===== src/rtl/shift_sequencer.sv =====
// shift_sequencer
//   Multi-cycle controller in front of the 4-bit shifter_rotator. Accepts an operand, operation
//   and step count over a valid/ready handshake. It then runs the 1-bit combinational shifter
//   once per clock, feeding each result back as the next operand. The final value is returned
//   over a valid/ready output handshake.
//
// Ports
//   clk        in   1      clock, rising edge
//   rst_n      in   1      asynchronous active-low reset
//   in_valid   in   1      request present
//   in_ready   out  1      high in IDLE
//   in_data    in   4      operand
//   in_op      in   2      00 SLL, 01 SRL, 10 ROL, 11 ROR
//   in_amt     in   AMT_W  number of 1-bit steps
//   sh_x       out  4      operand driven to the shifter
//   sh_sel     out  2      operation driven to the shifter
//   sh_y       in   4      shifter result (combinational from sh_x/sh_sel)
//   out_valid  out  1      high in DONE
//   out_ready  in   1      consumer accepts result
//   out_data   out  4      result
module shift_sequencer #(
    parameter int unsigned AMT_W = 3
) (
    input  logic             clk,
    input  logic             rst_n,
    input  logic             in_valid,
    output logic             in_ready,
    input  logic [3:0]       in_data,
    input  logic [1:0]       in_op,
    input  logic [AMT_W-1:0] in_amt,
    output logic [3:0]       sh_x,
    output logic [1:0]       sh_sel,
    input  logic [3:0]       sh_y,
    output logic             out_valid,
    input  logic             out_ready,
    output logic [3:0]       out_data
);

    typedef enum logic [1:0] {
        StIdle,
        StShift,
        StDone
    } state_e;

    state_e           state_q, state_d;
    logic [3:0]       acc_q, acc_d;
    logic [1:0]       op_q, op_d;
    logic [AMT_W-1:0] cnt_q, cnt_d;

    always_ff @(posedge clk or negedge rst_n) begin
        if (!rst_n) begin
            state_q <= StIdle;
            acc_q   <= 4'b0000;
            op_q    <= 2'b00;
            cnt_q   <= '0;
        end else begin
            state_q <= state_d;
            acc_q   <= acc_d;
            op_q    <= op_d;
            cnt_q   <= cnt_d;
        end
    end

    always_comb begin
        state_d = state_q;
        acc_d   = acc_q;
        op_d    = op_q;
        cnt_d   = cnt_q;
        unique case (state_q)
            StIdle: begin
                if (in_valid) begin
                    acc_d   = in_data;
                    op_d    = in_op;
                    cnt_d   = in_amt;
                    state_d = (in_amt == '0) ? StDone : StShift;
                end
            end
            StShift: begin
                // One shifter pass per clock; the count reaching 1 means this is the last pass.
                acc_d = sh_y;
                cnt_d = cnt_q - 1'b1;
                if (cnt_q == AMT_W'(1)) begin
                    state_d = StDone;
                end
            end
            StDone: begin
                if (out_ready) begin
                    state_d = StIdle;
                end
            end
            default: begin
                state_d = StIdle;
            end
        endcase
    end

    // Outputs come only from registers or state decodes, so there is no input-to-output path.
    assign in_ready  = (state_q == StIdle);
    assign out_valid = (state_q == StDone);
    assign out_data  = acc_q;
    assign sh_x      = acc_q;
    assign sh_sel    = op_q;

endmodule


===== config.mk =====
export PLATFORM = asap7
export DESIGN_NAME = shift_sequencer
export DESIGN_NICKNAME = d
export VERILOG_FILES = /design/src/rtl/shift_sequencer.sv
export SDC_FILE = /design/constraint.sdc
export NUM_CORES = 1
export LEC_CHECK = 0
export ABC_AREA = 1
export BUFFER_PORTS_ARGS = -buffer_cell BUFx4_ASAP7_75t_R
export CAP_MARGIN = 20
export CORE_ASPECT_RATIO = 0.75
export CORE_MARGIN = 1
export CORE_UTILIZATION = 25
export CORNER = TC
export DETAILED_ROUTE_END_ITERATION = 10
export HOLD_SLACK_MARGIN = 10.0
export PLACE_DENSITY = 0.47
export SLEW_MARGIN = 20
export SYNTH_ARGS = -nofsm -noshare
export SYNTH_HDL_FRONTEND = slang
export SYNTH_SLANG_ARGS = --single-unit

===== constraint.sdc =====
# times in ps, capacitances in fF
create_clock -name clk -period 330 [get_ports clk]
set_input_delay 66 -clock clk [delete_from_list [all_inputs] [get_ports clk]]
set_output_delay 66 -clock clk [all_outputs]
set_load 2 [all_outputs]

Yosys cells after proc, flatten, opt, wreduce, memory -nomap -nowiden
Cells that the tools add are included.

Bits in registers: 11. Output and inout port bits: 12. Word-level logic and storage cells: 26.

Add/subtract/negate cells: 1. Equality and inequality tests: 6. Muxes and demuxes: 9. Reduce and logical (&&, ||, !) cells: 6.

Operators with widths (number): $mux 2 (4); $pmux 4 s2 (1); $pmux 2 s3 (1); $pmux 3 s2 (1); $mux 4 (1); $ne 2x2->1 const B (2); $reduce_and 2->1 (2); $eq 3x1->1 const B (1); $logic_not 3->1 (1); $mux 3 (1); $reduce_and 3->1 (1); $sub 3x1->3 const B (1); $eq 2x1->1 const B (1); $eq 2x2->1 const B (1); $logic_not 2->1 (1); $ne 2x1->1 const B (1); $reduce_bool 2->1 (1).

Longest topological paths before layout
Gate-level depths: netlist (run 1).

Depth after elaboration: 4. Depth in mapped cells: 6. Mapped depth without buffers: 5.

Worst setup path before layout (run 1)
No wires, ideal clock.

Path kind: register to register. Start: register state_q[0]. End: register cnt_q[2]. Setup time: 24.0 ps. Data arrival time: 188.7 ps. Required time: 306.0 ps. Path slack: 117.3 ps. Cell stages (with the launch flop): 7. Path buffers: 2. Clock period less this slack: 212.7 ps. Path through: DFFASRHQNx1 INVx4 OA21x2 BUFx6f BUFx12f OAI21x1 OAI21x1.

Word-level cells in the longest chain between the ends: 3. Elaborated cells between the ends (all ways): 6. Classes of those cells: eq/ne: 2; mux: 1; reduce/logical: 3.

Ends and longest elaborated chain: start, declared (RTL line 45) `state_e state_q, state_d;`; start signal, assigned (RTL line 52) `state_q <= StIdle;`; start signal, assigned (RTL line 57) `state_q <= state_d;`; $eq 2x1->1 or $logic_not 2->1 (tied branches) (RTL line 69) `unique case (state_q)`; $reduce_bool 2->1 (no line) or $ne 2x2->1 (tied branches); $reduce_and 2->1 (no line); end signal, assigned (RTL line 60) `cnt_q <= cnt_d;`; end, declared (RTL line 48) `logic [AMT_W-1:0] cnt_q, cnt_d;`.

Parallel ways exist; a longest one is shown, timed or not. A chain may end at the register's enable or synchronous reset.

Worst setup path after layout (run 1)
Start: register state_q[1]. End: output port in_ready.

Word-level cells in the longest chain between the ends: 1.

Ends and longest elaborated chain: $logic_not 2->1 (RTL line 98) `assign in_ready = (state_q == StIdle);`; end, declared (RTL line 27) `output logic in_ready,`.

No other way between the ends.

==> metrics.log, run 1 <==
[metrics] number of buffers inserted to repair setup after CTS: 0
[metrics] weighted congestion reported at the end of routability-driven placement: 0.4703
[metrics] layout filler cell count: 226
[metrics] Seq cells post-synth: 11
[metrics] area of all sequential standard cells: 4.170 µm²
[metrics] Post-CTS Hold Buffers: 0
[metrics] quantity of gates resized following cts: 0
[metrics] largest net degree at the start of global routing: 15
[metrics] Critical-path top delay cell: DFFASRHQNx1_ASAP7_75t_R
[metrics] synth warn: 1
[metrics] multi-input combinational cell area: 5.409 µm²
[metrics] Iter 0 DRT Violations: 13
[metrics] die area: 75.22 µm²
[metrics] Netlist Area Pre-Place: 11.08 µm²
[metrics] share of the clock period used by the worst path after layout: 0.8659
[metrics] Worst EP arrival: 220 ps
[metrics] Buf+Inv Stages, Crit Path: 2
[metrics] total routed wirelength: 216 µm
[metrics] clock tree root buffer cell: BUFx2_ASAP7_75t_R
[metrics] number of global-route vias before repair: 782
[metrics] share of synthesized area occupied by flip-flops and latches: 0.3763
[metrics] critical path type: flop to primary output
[metrics] LEAKAGE: 10.11 nW
[metrics] IO Port Bufs: 28
[metrics] share of post-route cells with drive strength above 1: 0.3814
[metrics] Setup crit end kind: primary output
[metrics] FP Rows: 21
[metrics] First-pass DRT Iterations: 2
[metrics] fin util: 0.3485
[metrics] M4 WL post-DR: 24 µm
[metrics] cell family contributing the most delay on the critical path: flip-flops
[metrics] Highest Clock Rate: 3500 MHz
[metrics] Worst Reg-to-Reg Cells: 4
[metrics] RSZ-0062 raised after global routing: no
[metrics] Tot Pwr: 0.3018 mW
[metrics] Max FO, Critical Path: 9
[metrics] starting utilization of the core area: 0.2567
[metrics] highest routing layer actually used: M5
[metrics] area of the placeable core: 43.17 µm²
[metrics] clock tree from TritonCTS: done
[metrics] Max Buffers Root-to-Sink: 2
[metrics] global-route usage over all layers: 0.03942
[metrics] ranking of synthesized cells by area: DFFASRHQNx1_ASAP7_75t_R 38%, OAI21x1_ASAP7_75t_R 11%, AOI21x1_ASAP7_75t_R 7.4%
[metrics] Worst VDD drop: 0.003788 V
[metrics] average cell area after synthesis: 0.1335 µm²
[metrics] required time reported for the critical path endpoint: 264 ps
[metrics] Routed M2 length: 89 µm
[metrics] depth of the critical timing path with buffers and inverters included: 3
[metrics] remaining max-slew budget at the tightest pin: 0.7342
[metrics] Detail Placement HPWL: 177.5 µm
[metrics] Worst-Skew Late Latency: 41 ps
[metrics] Netlist cell types: 22
[metrics] P&R area growth vs syn: 35.79%
[metrics] worst min-delay path category: input pin to asynchronous set/reset pin
[metrics] Top-Level Pins: 29
[metrics] Critical Path Source Type: flop
[metrics] TritonCTS Buffers: 3
[metrics] crit-path max cell delay: 94 ps
[metrics] minimum clock period: 285.7 ps
[metrics] Slew Viols, Final: 0
[metrics] Die Y-Extent: 7.765 µm
[metrics] number of clock sinks: 11
[metrics] final net count: 136
[metrics] Clk pin slew, worst setup/hold paths: 22 ps
[metrics] Max-Cap Viols: 0
[metrics] Setup Total Neg Slack: 0 ps
[metrics] antenna diode instance count: 0
[metrics] Cell Chain, Critical Path: NAND2x1 > INVx2 > BUFx4
[metrics] drt drc: 0
[metrics] transition time at the pin with the least slew margin: 85.06 ps
[metrics] Die W: 9.687 µm
[metrics] final count of negative-setup-slack endpoints: 0
[metrics] via count normalized by instance count: 4.850
[metrics] Routed Antenna Nets: 0
[metrics] final worst clock skew: 2.699 ps
[metrics] cell accounting for the most synthesized area: DFFASRHQNx1_ASAP7_75t_R
[metrics] wire length of the first global-routing pass: 359 µm
[metrics] Hold Vio Cnt, Final: 0
[metrics] via count: 776
[metrics] outcome: finished clean
[metrics] number of instances in the synthesized netlist: 83
[metrics] M3 Routed Length: 87 µm
[metrics] residual overflow from global routing: 0
[metrics] number of levels in the clock H-tree: 1
[metrics] Power per Cell Area: 20,060 nW/µm²
[metrics] area fraction of the dominant cell type after synthesis: 0.3763
[metrics] average detailed-routed wire length per instance: 1.350 µm
==> worst reg2reg max path: stages, from the launching register on <==
cell	delay, ps
DFFASRHQNx1_ASAP7_75t_R	83
INVx4_ASAP7_75t_R	21
OA21x2_ASAP7_75t_R	53
OR2x4_ASAP7_75t_R	51
OAI21x1_ASAP7_75t_R	9
==> kinds of logic (layout without fill, tap and decap cells) <==
family                 after synthesis  count (layout)  synth area share
AND/OR/NAND/NOR                     27              27            0.2355
AO/OA/AOI/OAI                       24              24            0.2382
buffers and inverters               19              44            0.1316
flip-flops                          11              11            0.3763
other                                1              11          0.003947
XOR/XNOR                             1               1           0.01447
==> final timing paths <==
kind	end	start	slack (ps)
worst max-delay path	in_ready	state_q[1]	44
worst min-delay path	cnt_q[1]	rst_n	22
worst max register to register	cnt_q[2]	state_q[0]	97
worst min register to register	sh_sel[1]	sh_sel[1]	71
max in group asynchronous	state_q[1]	rst_n	292
min in group clk	out_data[1]	sh_y[1]	52
==> registers in the layout, summed over array words and instances (netlist names) <==
register  flops
cnt_q         3
out_data      4
sh_sel        2
state_q       2
==> power breakdown <==
group / switching, mW / internal (mW) / leakage, nW
logic: 0.0991 / 0.0869 / 7.82
clock network: 0.0135 / 0.0123 / 0.273
registers: 0.0203 / 0.0697 / 2.01
total: 0.133 / 0.169 / 10.1
==> metal layers <==
layer / vias to the layer above / global-route usage
M3: 37 / 0.06808
M6: 0 / 0
M1: 317 / -
M5: 0 / 0.01817
M7: - / 0
M4: 19 / 0.01965
M2: 403 / 0.08989
==> layout make-up <==
cell class | instances | share of cell area
Clock buffer | 4 | 0.01938
Inverter | 12 | 0.04070
Multi-Input combinational cell | 52 | 0.3595
Sequential cell | 11 | 0.2771
Tap cell | 42 | 0.08140
Tie cell | 11 | 0.03198
Timing Repair Buffer | 28 | 0.1899
==> synth_stat cells <==
cell type / number
DFFASRHQNx1_ASAP7_75t_R: 11
AND3x1_ASAP7_75t_R: 1
BUFx6f_ASAP7_75t_R: 2
AO21x1_ASAP7_75t_R: 4
OR2x4_ASAP7_75t_R: 1
TIEHIx1_ASAP7_75t_R: 1
INVx1_ASAP7_75t_R: 8
OR3x1_ASAP7_75t_R: 1
NOR3x1_ASAP7_75t_R: 2
OR4x1_ASAP7_75t_R: 1
INVx4_ASAP7_75t_R: 1
NOR2x1_ASAP7_75t_R: 8
NOR2x2_ASAP7_75t_R: 1
BUFx12f_ASAP7_75t_R: 1
BUFx2_ASAP7_75t_R: 4
OA21x2_ASAP7_75t_R: 3
AOI21x1_ASAP7_75t_R: 7
NAND2x1_ASAP7_75t_R: 9
OAI21x1_ASAP7_75t_R: 10
XOR2x2_ASAP7_75t_R: 1
OR2x2_ASAP7_75t_R: 3
INVx2_ASAP7_75t_R: 3
==> stage by stage <==
step	cells	hold slack (ps)	cell area [µm²]	worst slack [ps]
3_3_place_gp	156	70.67	14.76	94.01
4_1_cts	160	21.30	15.05	41.06
5_1_grt	160	20.42	15.05	32.82
3_5_place_dp	156	70.64	14.76	92.91
2_1_floorplan	93	44.84	11.52	117.3
6_report	160	21.85	15.05	44.26
==> placed cells by master, fill, tap and decap left out <==
cell,instances
OR2x4_ASAP7_75t_R,1
AND3x1_ASAP7_75t_R,1
INVx1_ASAP7_75t_R,8
INVx2_ASAP7_75t_R,3
OAI21x1_ASAP7_75t_R,10
TIEHIx1_ASAP7_75t_R,11
OR3x1_ASAP7_75t_R,1
AO21x1_ASAP7_75t_R,4
OR2x2_ASAP7_75t_R,3
NOR3x1_ASAP7_75t_R,2
OR4x1_ASAP7_75t_R,1
BUFx4_ASAP7_75t_R,28
INVx4_ASAP7_75t_R,1
XOR2x2_ASAP7_75t_R,1
DFFASRHQNx1_ASAP7_75t_R,11
NOR2x1_ASAP7_75t_R,8
NOR2x2_ASAP7_75t_R,1
AOI21x1_ASAP7_75t_R,7
BUFx2_ASAP7_75t_R,4
OA21x2_ASAP7_75t_R,3
NAND2x1_ASAP7_75t_R,9
Note: power is estimated with default switching activity, not from simulation.
==> run 2: changes to the inputs <==
- GPL_ROUTABILITY_DRIVEN: not set -> 0
- MAX_ROUTING_LAYER: not set -> M5
==> metrics.log, run 2 (synthesis gave the netlist of run 1 again) <==
[metrics] number of clock sinks: 11
[metrics] Max Buffers Root-to-Sink: 2
[metrics] FP Rows: 21
[metrics] clock tree from TritonCTS: done
[metrics] quantity of gates resized following cts: 0
[metrics] minimum clock period: 283.2 ps
[metrics] Die W: 9.687 µm
[metrics] total routed wirelength: 215 µm
[metrics] via count: 783
[metrics] Post-CTS Hold Buffers: 0
[metrics] Detail Placement HPWL: 175.6 µm
[metrics] P&R area growth vs syn: 35.79%
[metrics] TritonCTS Buffers: 3
[metrics] residual overflow from global routing: 0
[metrics] clock tree root buffer cell: BUFx2_ASAP7_75t_R
[metrics] die area: 75.22 µm²
[metrics] critical path type: flop to primary output
[metrics] number of buffers inserted to repair setup after CTS: 0
[metrics] M3 Routed Length: 86 µm
[metrics] IO Port Bufs: 28
[metrics] Max FO, Critical Path: 9
[metrics] largest net degree at the start of global routing: 15
[metrics] Setup Total Neg Slack: 0 ps
[metrics] Highest Clock Rate: 3531 MHz
[metrics] transition time at the pin with the least slew margin: 83.39 ps
[metrics] Worst VDD drop: 0.003821 V
[metrics] number of global-route vias before repair: 768
[metrics] Clk pin slew, worst setup/hold paths: 23 ps
[metrics] via count normalized by instance count: 4.894
[metrics] worst min-delay path category: input pin to asynchronous set/reset pin
[metrics] final net count: 136
[metrics] remaining max-slew budget at the tightest pin: 0.7394
[metrics] share of the clock period used by the worst path after layout: 0.8583
[metrics] combinational cell fraction of total power: 0.616
[metrics] starting utilization of the core area: 0.2567
[metrics] First-pass DRT Iterations: 2
[metrics] Slew Viols, Final: 0
[metrics] Routed M2 length: 89 µm
[metrics] Max-Cap Viols: 0
[metrics] number of levels in the clock H-tree: 1
[metrics] Critical Path Source Type: flop
[metrics] LEAKAGE: 10.11 nW
[metrics] final worst clock skew: 2.821 ps
[metrics] global-route usage over all layers: 0.04952
[metrics] Iter 0 DRT Violations: 9
[metrics] switching fraction of total power: 0.4400
[metrics] Hold Vio Cnt, Final: 0
[metrics] Worst EP arrival: 217 ps
[metrics] Die Y-Extent: 7.765 µm
[metrics] worst setup path startpoint: state_q[1]
[metrics] outcome: finished clean
[metrics] RSZ-0062 raised after global routing: no
[metrics] Routed Antenna Nets: 0
[metrics] required time reported for the critical path endpoint: 264 ps
[metrics] area of the placeable core: 43.17 µm²
[metrics] share of post-route cells with drive strength above 1: 0.3814
[metrics] average detailed-routed wire length per instance: 1.344 µm
[metrics] Worst-Skew Late Latency: 40 ps
[metrics] final count of negative-setup-slack endpoints: 0
[metrics] internal power of the cells: 0.1688 mW
[metrics] Power per Cell Area: 20,040 nW/µm²
[metrics] Clk network pwr share: 0.086
[metrics] switching pwr: 0.1327 mW
[metrics] reg2reg start: state_q[0]
[metrics] antenna diode instance count: 0
[metrics] commonest non-fill, non-tap cell in the layout: BUFx4_ASAP7_75t_R
[metrics] M4 WL post-DR: 26 µm
[metrics] part of the total power dissipated in sequential elements: 0.298
[metrics] top library cells by usage in the layout, fill and taps aside: 28 x BUFx4_ASAP7_75t_R, 11 x DFFASRHQNx1_ASAP7_75t_R, 11 x TIEHIx1_ASAP7_75t_R, 10 x OAI21x1_ASAP7_75t_R, 9 x NAND2x1_ASAP7_75t_R
[metrics] Top-Level Pins: 29
[metrics] Setup crit end kind: primary output
[metrics] wire length of the first global-routing pass: 350 µm
[metrics] drt drc: 0
[metrics] number of flip-flops under the largest register name: 4
[metrics] Tot Pwr: 0.3015 mW
## run 2: power groups by stage
| stage | registers, mW | clock network (mW) | logic [mW] |
|---|---|---|---|
| after floorplan | 0.0854 | 0 | 0.165 |
| after global placement | 0.0913 | 0 | 0.188 |
| after detailed placement | 0.0913 | 0 | 0.188 |
| after CTS | 0.0902 | 0.0271 | 0.189 |
| after global routing | 0.0916 | 0.0277 | 0.197 |
| final | 0.0898 | 0.0259 | 0.186 |
## run 2: critical path, cell delays in order (launching register included)
cell and delay (ps):
DFFASRHQNx1_ASAP7_75t_R 94, NAND2x1_ASAP7_75t_R 36, INVx2_ASAP7_75t_R 17, BUFx4_ASAP7_75t_R 30
## run 2: stage by stage
step           setup slack, ps  instance area [µm²]    util  hold WS, ps  instances
2_1_floorplan            117.3                11.52       -        44.84         93
3_3_place_gp             94.15                14.76  0.3418        70.66        156
3_5_place_dp             92.55                14.76  0.3418        70.64        156
4_1_cts                  42.87                15.05  0.3485        22.02        160
5_1_grt                  34.58                15.05  0.3485        21.09        160
6_report                 46.77                15.05  0.3485        22.03        160
## run 2: area by class of cell
class,count,area [µm²]
fill,237,28.12
multi-input combinational,52,5.409
sequential,11,4.170
timing repair buffer,28,2.858
tap,42,1.225
inverter,12,0.6124
tie,11,0.4811
clock buffer,4,0.2916
## run 2: path summary, 6_finish.rpt
check	endpoint	slack (ps)	cells past startpoint
hold reg to reg	sh_sel[1]	71	2
max in group asynchronous	sh_sel[1]	292	1
min in group clk	out_data[1]	52	3
setup / recovery	in_ready	47	3
setup reg to reg	cnt_q[2]	100	4
hold / removal	cnt_q[2]	22	1
## run 2: layer usage
layer | GRT usage | vias to the layer above | part of all wire
M5 | 0.01758 | 0 | 0.065
M4 | 0.02190 | 17 | 0.12
M7 | - | - | 0
M1 | - | 317 | -
M3 | 0.06548 | 42 | 0.40
M6 | - | 0 | 0
M2 | 0.08363 | 407 | 0.41
==> run 3: changes to the inputs <==
- ABC_AREA: 1 -> not set
==> metrics.log, run 3 <==
[metrics] minimum clock period: 272.8 ps
[metrics] Max-Cap Viols: 0
[metrics] final worst clock skew: 2.480 ps
[metrics] FFs w/ async S/R, synth: 1.000
[metrics] average cell area after synthesis: 0.1364 µm²
[metrics] Most used DFF post-synth: DFFASRHQNx1_ASAP7_75t_R
[metrics] reg2reg start: state_q[0]
[metrics] M4 WL post-DR: 27 µm
[metrics] area of the placeable core: 39.95 µm²
[metrics] remaining max-slew budget at the tightest pin: 0.7022
[metrics] Critical Path Source Type: flop
[metrics] total placed instance area: 14.26 µm²
[metrics] clock tree from TritonCTS: done
[metrics] Tot Pwr: 0.2849 mW
[metrics] synth cell count leaders: 12 x INVx1_ASAP7_75t_R, 11 x DFFASRHQNx1_ASAP7_75t_R, 8 x NOR2x1_ASAP7_75t_R, 6 x AND3x1_ASAP7_75t_R
[metrics] area fraction of the dominant cell type after synthesis: 0.4023
[metrics] Slew Viols, Final: 0
[metrics] average detailed-routed wire length per instance: 1.507 µm
[metrics] Post-Layout Cell Count: 152
[metrics] worst min-delay path category: input pin to asynchronous set/reset pin
[metrics] die area: 71.48 µm²
[metrics] number of levels in the clock H-tree: 1
[metrics] worst hold slack across all endpoints: 23.01 ps
[metrics] Post-CTS Hold Buffers: 0
[metrics] Clk pin slew, worst setup/hold paths: 21 ps
[metrics] number of clock sinks: 11
[metrics] final count of negative-setup-slack endpoints: 0
[metrics] antenna diode instance count: 0
[metrics] Netlist cell types: 21
[metrics] ranking of synthesized cells by area: DFFASRHQNx1_ASAP7_75t_R 40%, AO221x2_ASAP7_75t_R 7.7%, NOR2x1_ASAP7_75t_R 6.8%
[metrics] clock tree root buffer cell: BUFx2_ASAP7_75t_R
[metrics] Worst-Skew Late Latency: 40 ps
[metrics] M3 Routed Length: 89 µm
[metrics] Seq cells post-synth: 11
[metrics] Routed Antenna Nets: 0
[metrics] critical path type: flop to primary output
[metrics] total instance count after detailed placement: 148
[metrics] worst setup slack before clock tree synthesis: 104.3 ps
[metrics] cell accounting for the most synthesized area: DFFASRHQNx1_ASAP7_75t_R
[metrics] P&R area growth vs syn: 40.37%
[metrics] worst r2r dst: cnt_q[0]
[metrics] total routed wirelength: 229 µm
[metrics] highest routing layer actually used: M5
[metrics] global-route usage over all layers: 0.05436
[metrics] Power per Cell Area: 19,580 nW/µm²
[metrics] share of synthesized area occupied by flip-flops and latches: 0.4023
[metrics] Worst Reg-to-Reg Cells: 3
[metrics] Detail Placement HPWL: 179.4 µm
[metrics] transition time at the pin with the least slew margin: 95.31 ps
[metrics] TritonCTS Buffers: 3
[metrics] finished layout cell area: 14.55 µm²
[metrics] Die Y-Extent: 7.576 µm
[metrics] RSZ-0062 raised after global routing: no
[metrics] Worst EP arrival: 207 ps
[metrics] number of flip-flops under the largest register name: 4
[metrics] top library cells by usage in the layout, fill and taps aside: 28 x BUFx4_ASAP7_75t_R, 12 x INVx1_ASAP7_75t_R, 11 x DFFASRHQNx1_ASAP7_75t_R, 11 x TIEHIx1_ASAP7_75t_R, 8 x NOR2x1_ASAP7_75t_R
[metrics] drt drc: 0
[metrics] share of post-route cells with drive strength above 1: 0.4554
[metrics] Hold Vio Cnt, Final: 0
[metrics] Max FO, Critical Path: 13
[metrics] outcome: finished clean
[metrics] synth warn: 1
[metrics] setup ws final: 57.22 ps
[metrics] IO Port Bufs: 28
[metrics] number of instances in the synthesized netlist: 76
[metrics] minimum setup slack among reg-to-reg paths: 103 ps
[metrics] final net count: 130
[metrics] Highest Clock Rate: 3666 MHz
[metrics] FP Rows: 20
[metrics] Max Buffers Root-to-Sink: 2
[metrics] Die W: 9.435 µm
[metrics] starting utilization of the core area: 0.2595
[metrics] fin util: 0.3642
[metrics] via count normalized by instance count: 5.539
[metrics] top-count cell post-synth: INVx1_ASAP7_75t_R
[metrics] largest net degree at the start of global routing: 14
[metrics] Worst VDD drop: 0.003090 V
[metrics] Iter 0 DRT Violations: 35
[metrics] Setup Total Neg Slack: 0 ps
[metrics] commonest non-fill, non-tap cell in the layout: BUFx4_ASAP7_75t_R
[metrics] First-pass DRT Iterations: 2
[metrics] required time reported for the critical path endpoint: 264 ps
[metrics] LEAKAGE: 9.902 nW
[metrics] share of the clock period used by the worst path after layout: 0.8266
[metrics] wire length of the first global-routing pass: 379 µm
[metrics] Routed M2 length: 105 µm
[metrics] number of global-route vias before repair: 792
[metrics] number of buffers inserted to repair setup after CTS: 0
[metrics] Setup crit end kind: primary output
[metrics] Top-Level Pins: 29
[metrics] residual overflow from global routing: 0
[metrics] quantity of gates resized following cts: 0
[metrics] Netlist Area Pre-Place: 10.37 µm²
[metrics] via count: 842
## run 3: cell count changes after synthesis, moves of 4 or more
cell / delta
NAND2x1_ASAP7_75t_R: -9
OAI21x1_ASAP7_75t_R: -9
AOI21x1_ASAP7_75t_R: -7
AND3x1_ASAP7_75t_R: +5
AO221x2_ASAP7_75t_R: +5
AND2x2_ASAP7_75t_R: +4
INVx1_ASAP7_75t_R: +4
## run 3: worst max path at each step
| stage | from | to | slack, ps | cells after the start |
|---|---|---|---|---|
| 4_1_cts | state_q[0] | in_ready | 58 | 2 |
| 3_5_place_dp | state_q[0] | cnt_q[0] | 104 | 3 |
| 6_report | state_q[0] | in_ready | 57 | 2 |
| 2_1_floorplan | state_q[1] | out_valid | 128 | 2 |
| 5_1_grt | state_q[0] | out_valid | 49 | 2 |
| 3_3_place_gp | state_q[0] | in_ready | 104 | 2 |
## run 3: power by group
part           leakage, nW  internal [mW]  switching [mW]  total, mW
combinational         7.74         0.0976          0.0706      0.168
clock                0.273         0.0123          0.0133     0.0256
sequential            1.89         0.0688          0.0223     0.0911
## run 3: logic make-up (layout without fill, tap and decap cells)
| group | Yosys count | in the layout | share of synthesized area |
|---|---|---|---|
| and+or+nand+nor | 23 | 23 | 0.2082 |
| AOI/OAI and AO/OA | 21 | 21 | 0.2560 |
| buffers and inverters | 19 | 45 | 0.1139 |
| DFF | 11 | 11 | 0.4023 |
| other | 1 | 11 | 0.004219 |
| xor gates and xnor gates | 1 | 1 | 0.01547 |
## run 3: layout make-up
| type | instances | area [µm²] |
|---|---|---|
| clock buffer | 4 | 0.2916 |
| fill | 209 | 25.40 |
| inverter | 12 | 0.5249 |
| multi-input combinational | 45 | 4.972 |
| sequential | 11 | 4.170 |
| tap | 40 | 1.166 |
| tie | 11 | 0.4811 |
| timing repair buffer | 29 | 2.945 |
## run 3: critical path, cell delays in order (launching register included)
cell	delay (ps)
DFFASRHQNx1_ASAP7_75t_R	98
AND2x2_ASAP7_75t_R	40
BUFx4_ASAP7_75t_R	27
## run 3: metal layers
layer  vias to the layer above  track usage
M1                         319            -
M2                         441       0.1078
M3                          66      0.06489
M4                          16      0.02418
M5                           0     0.009627
M6                           0            -
M7                           -            -
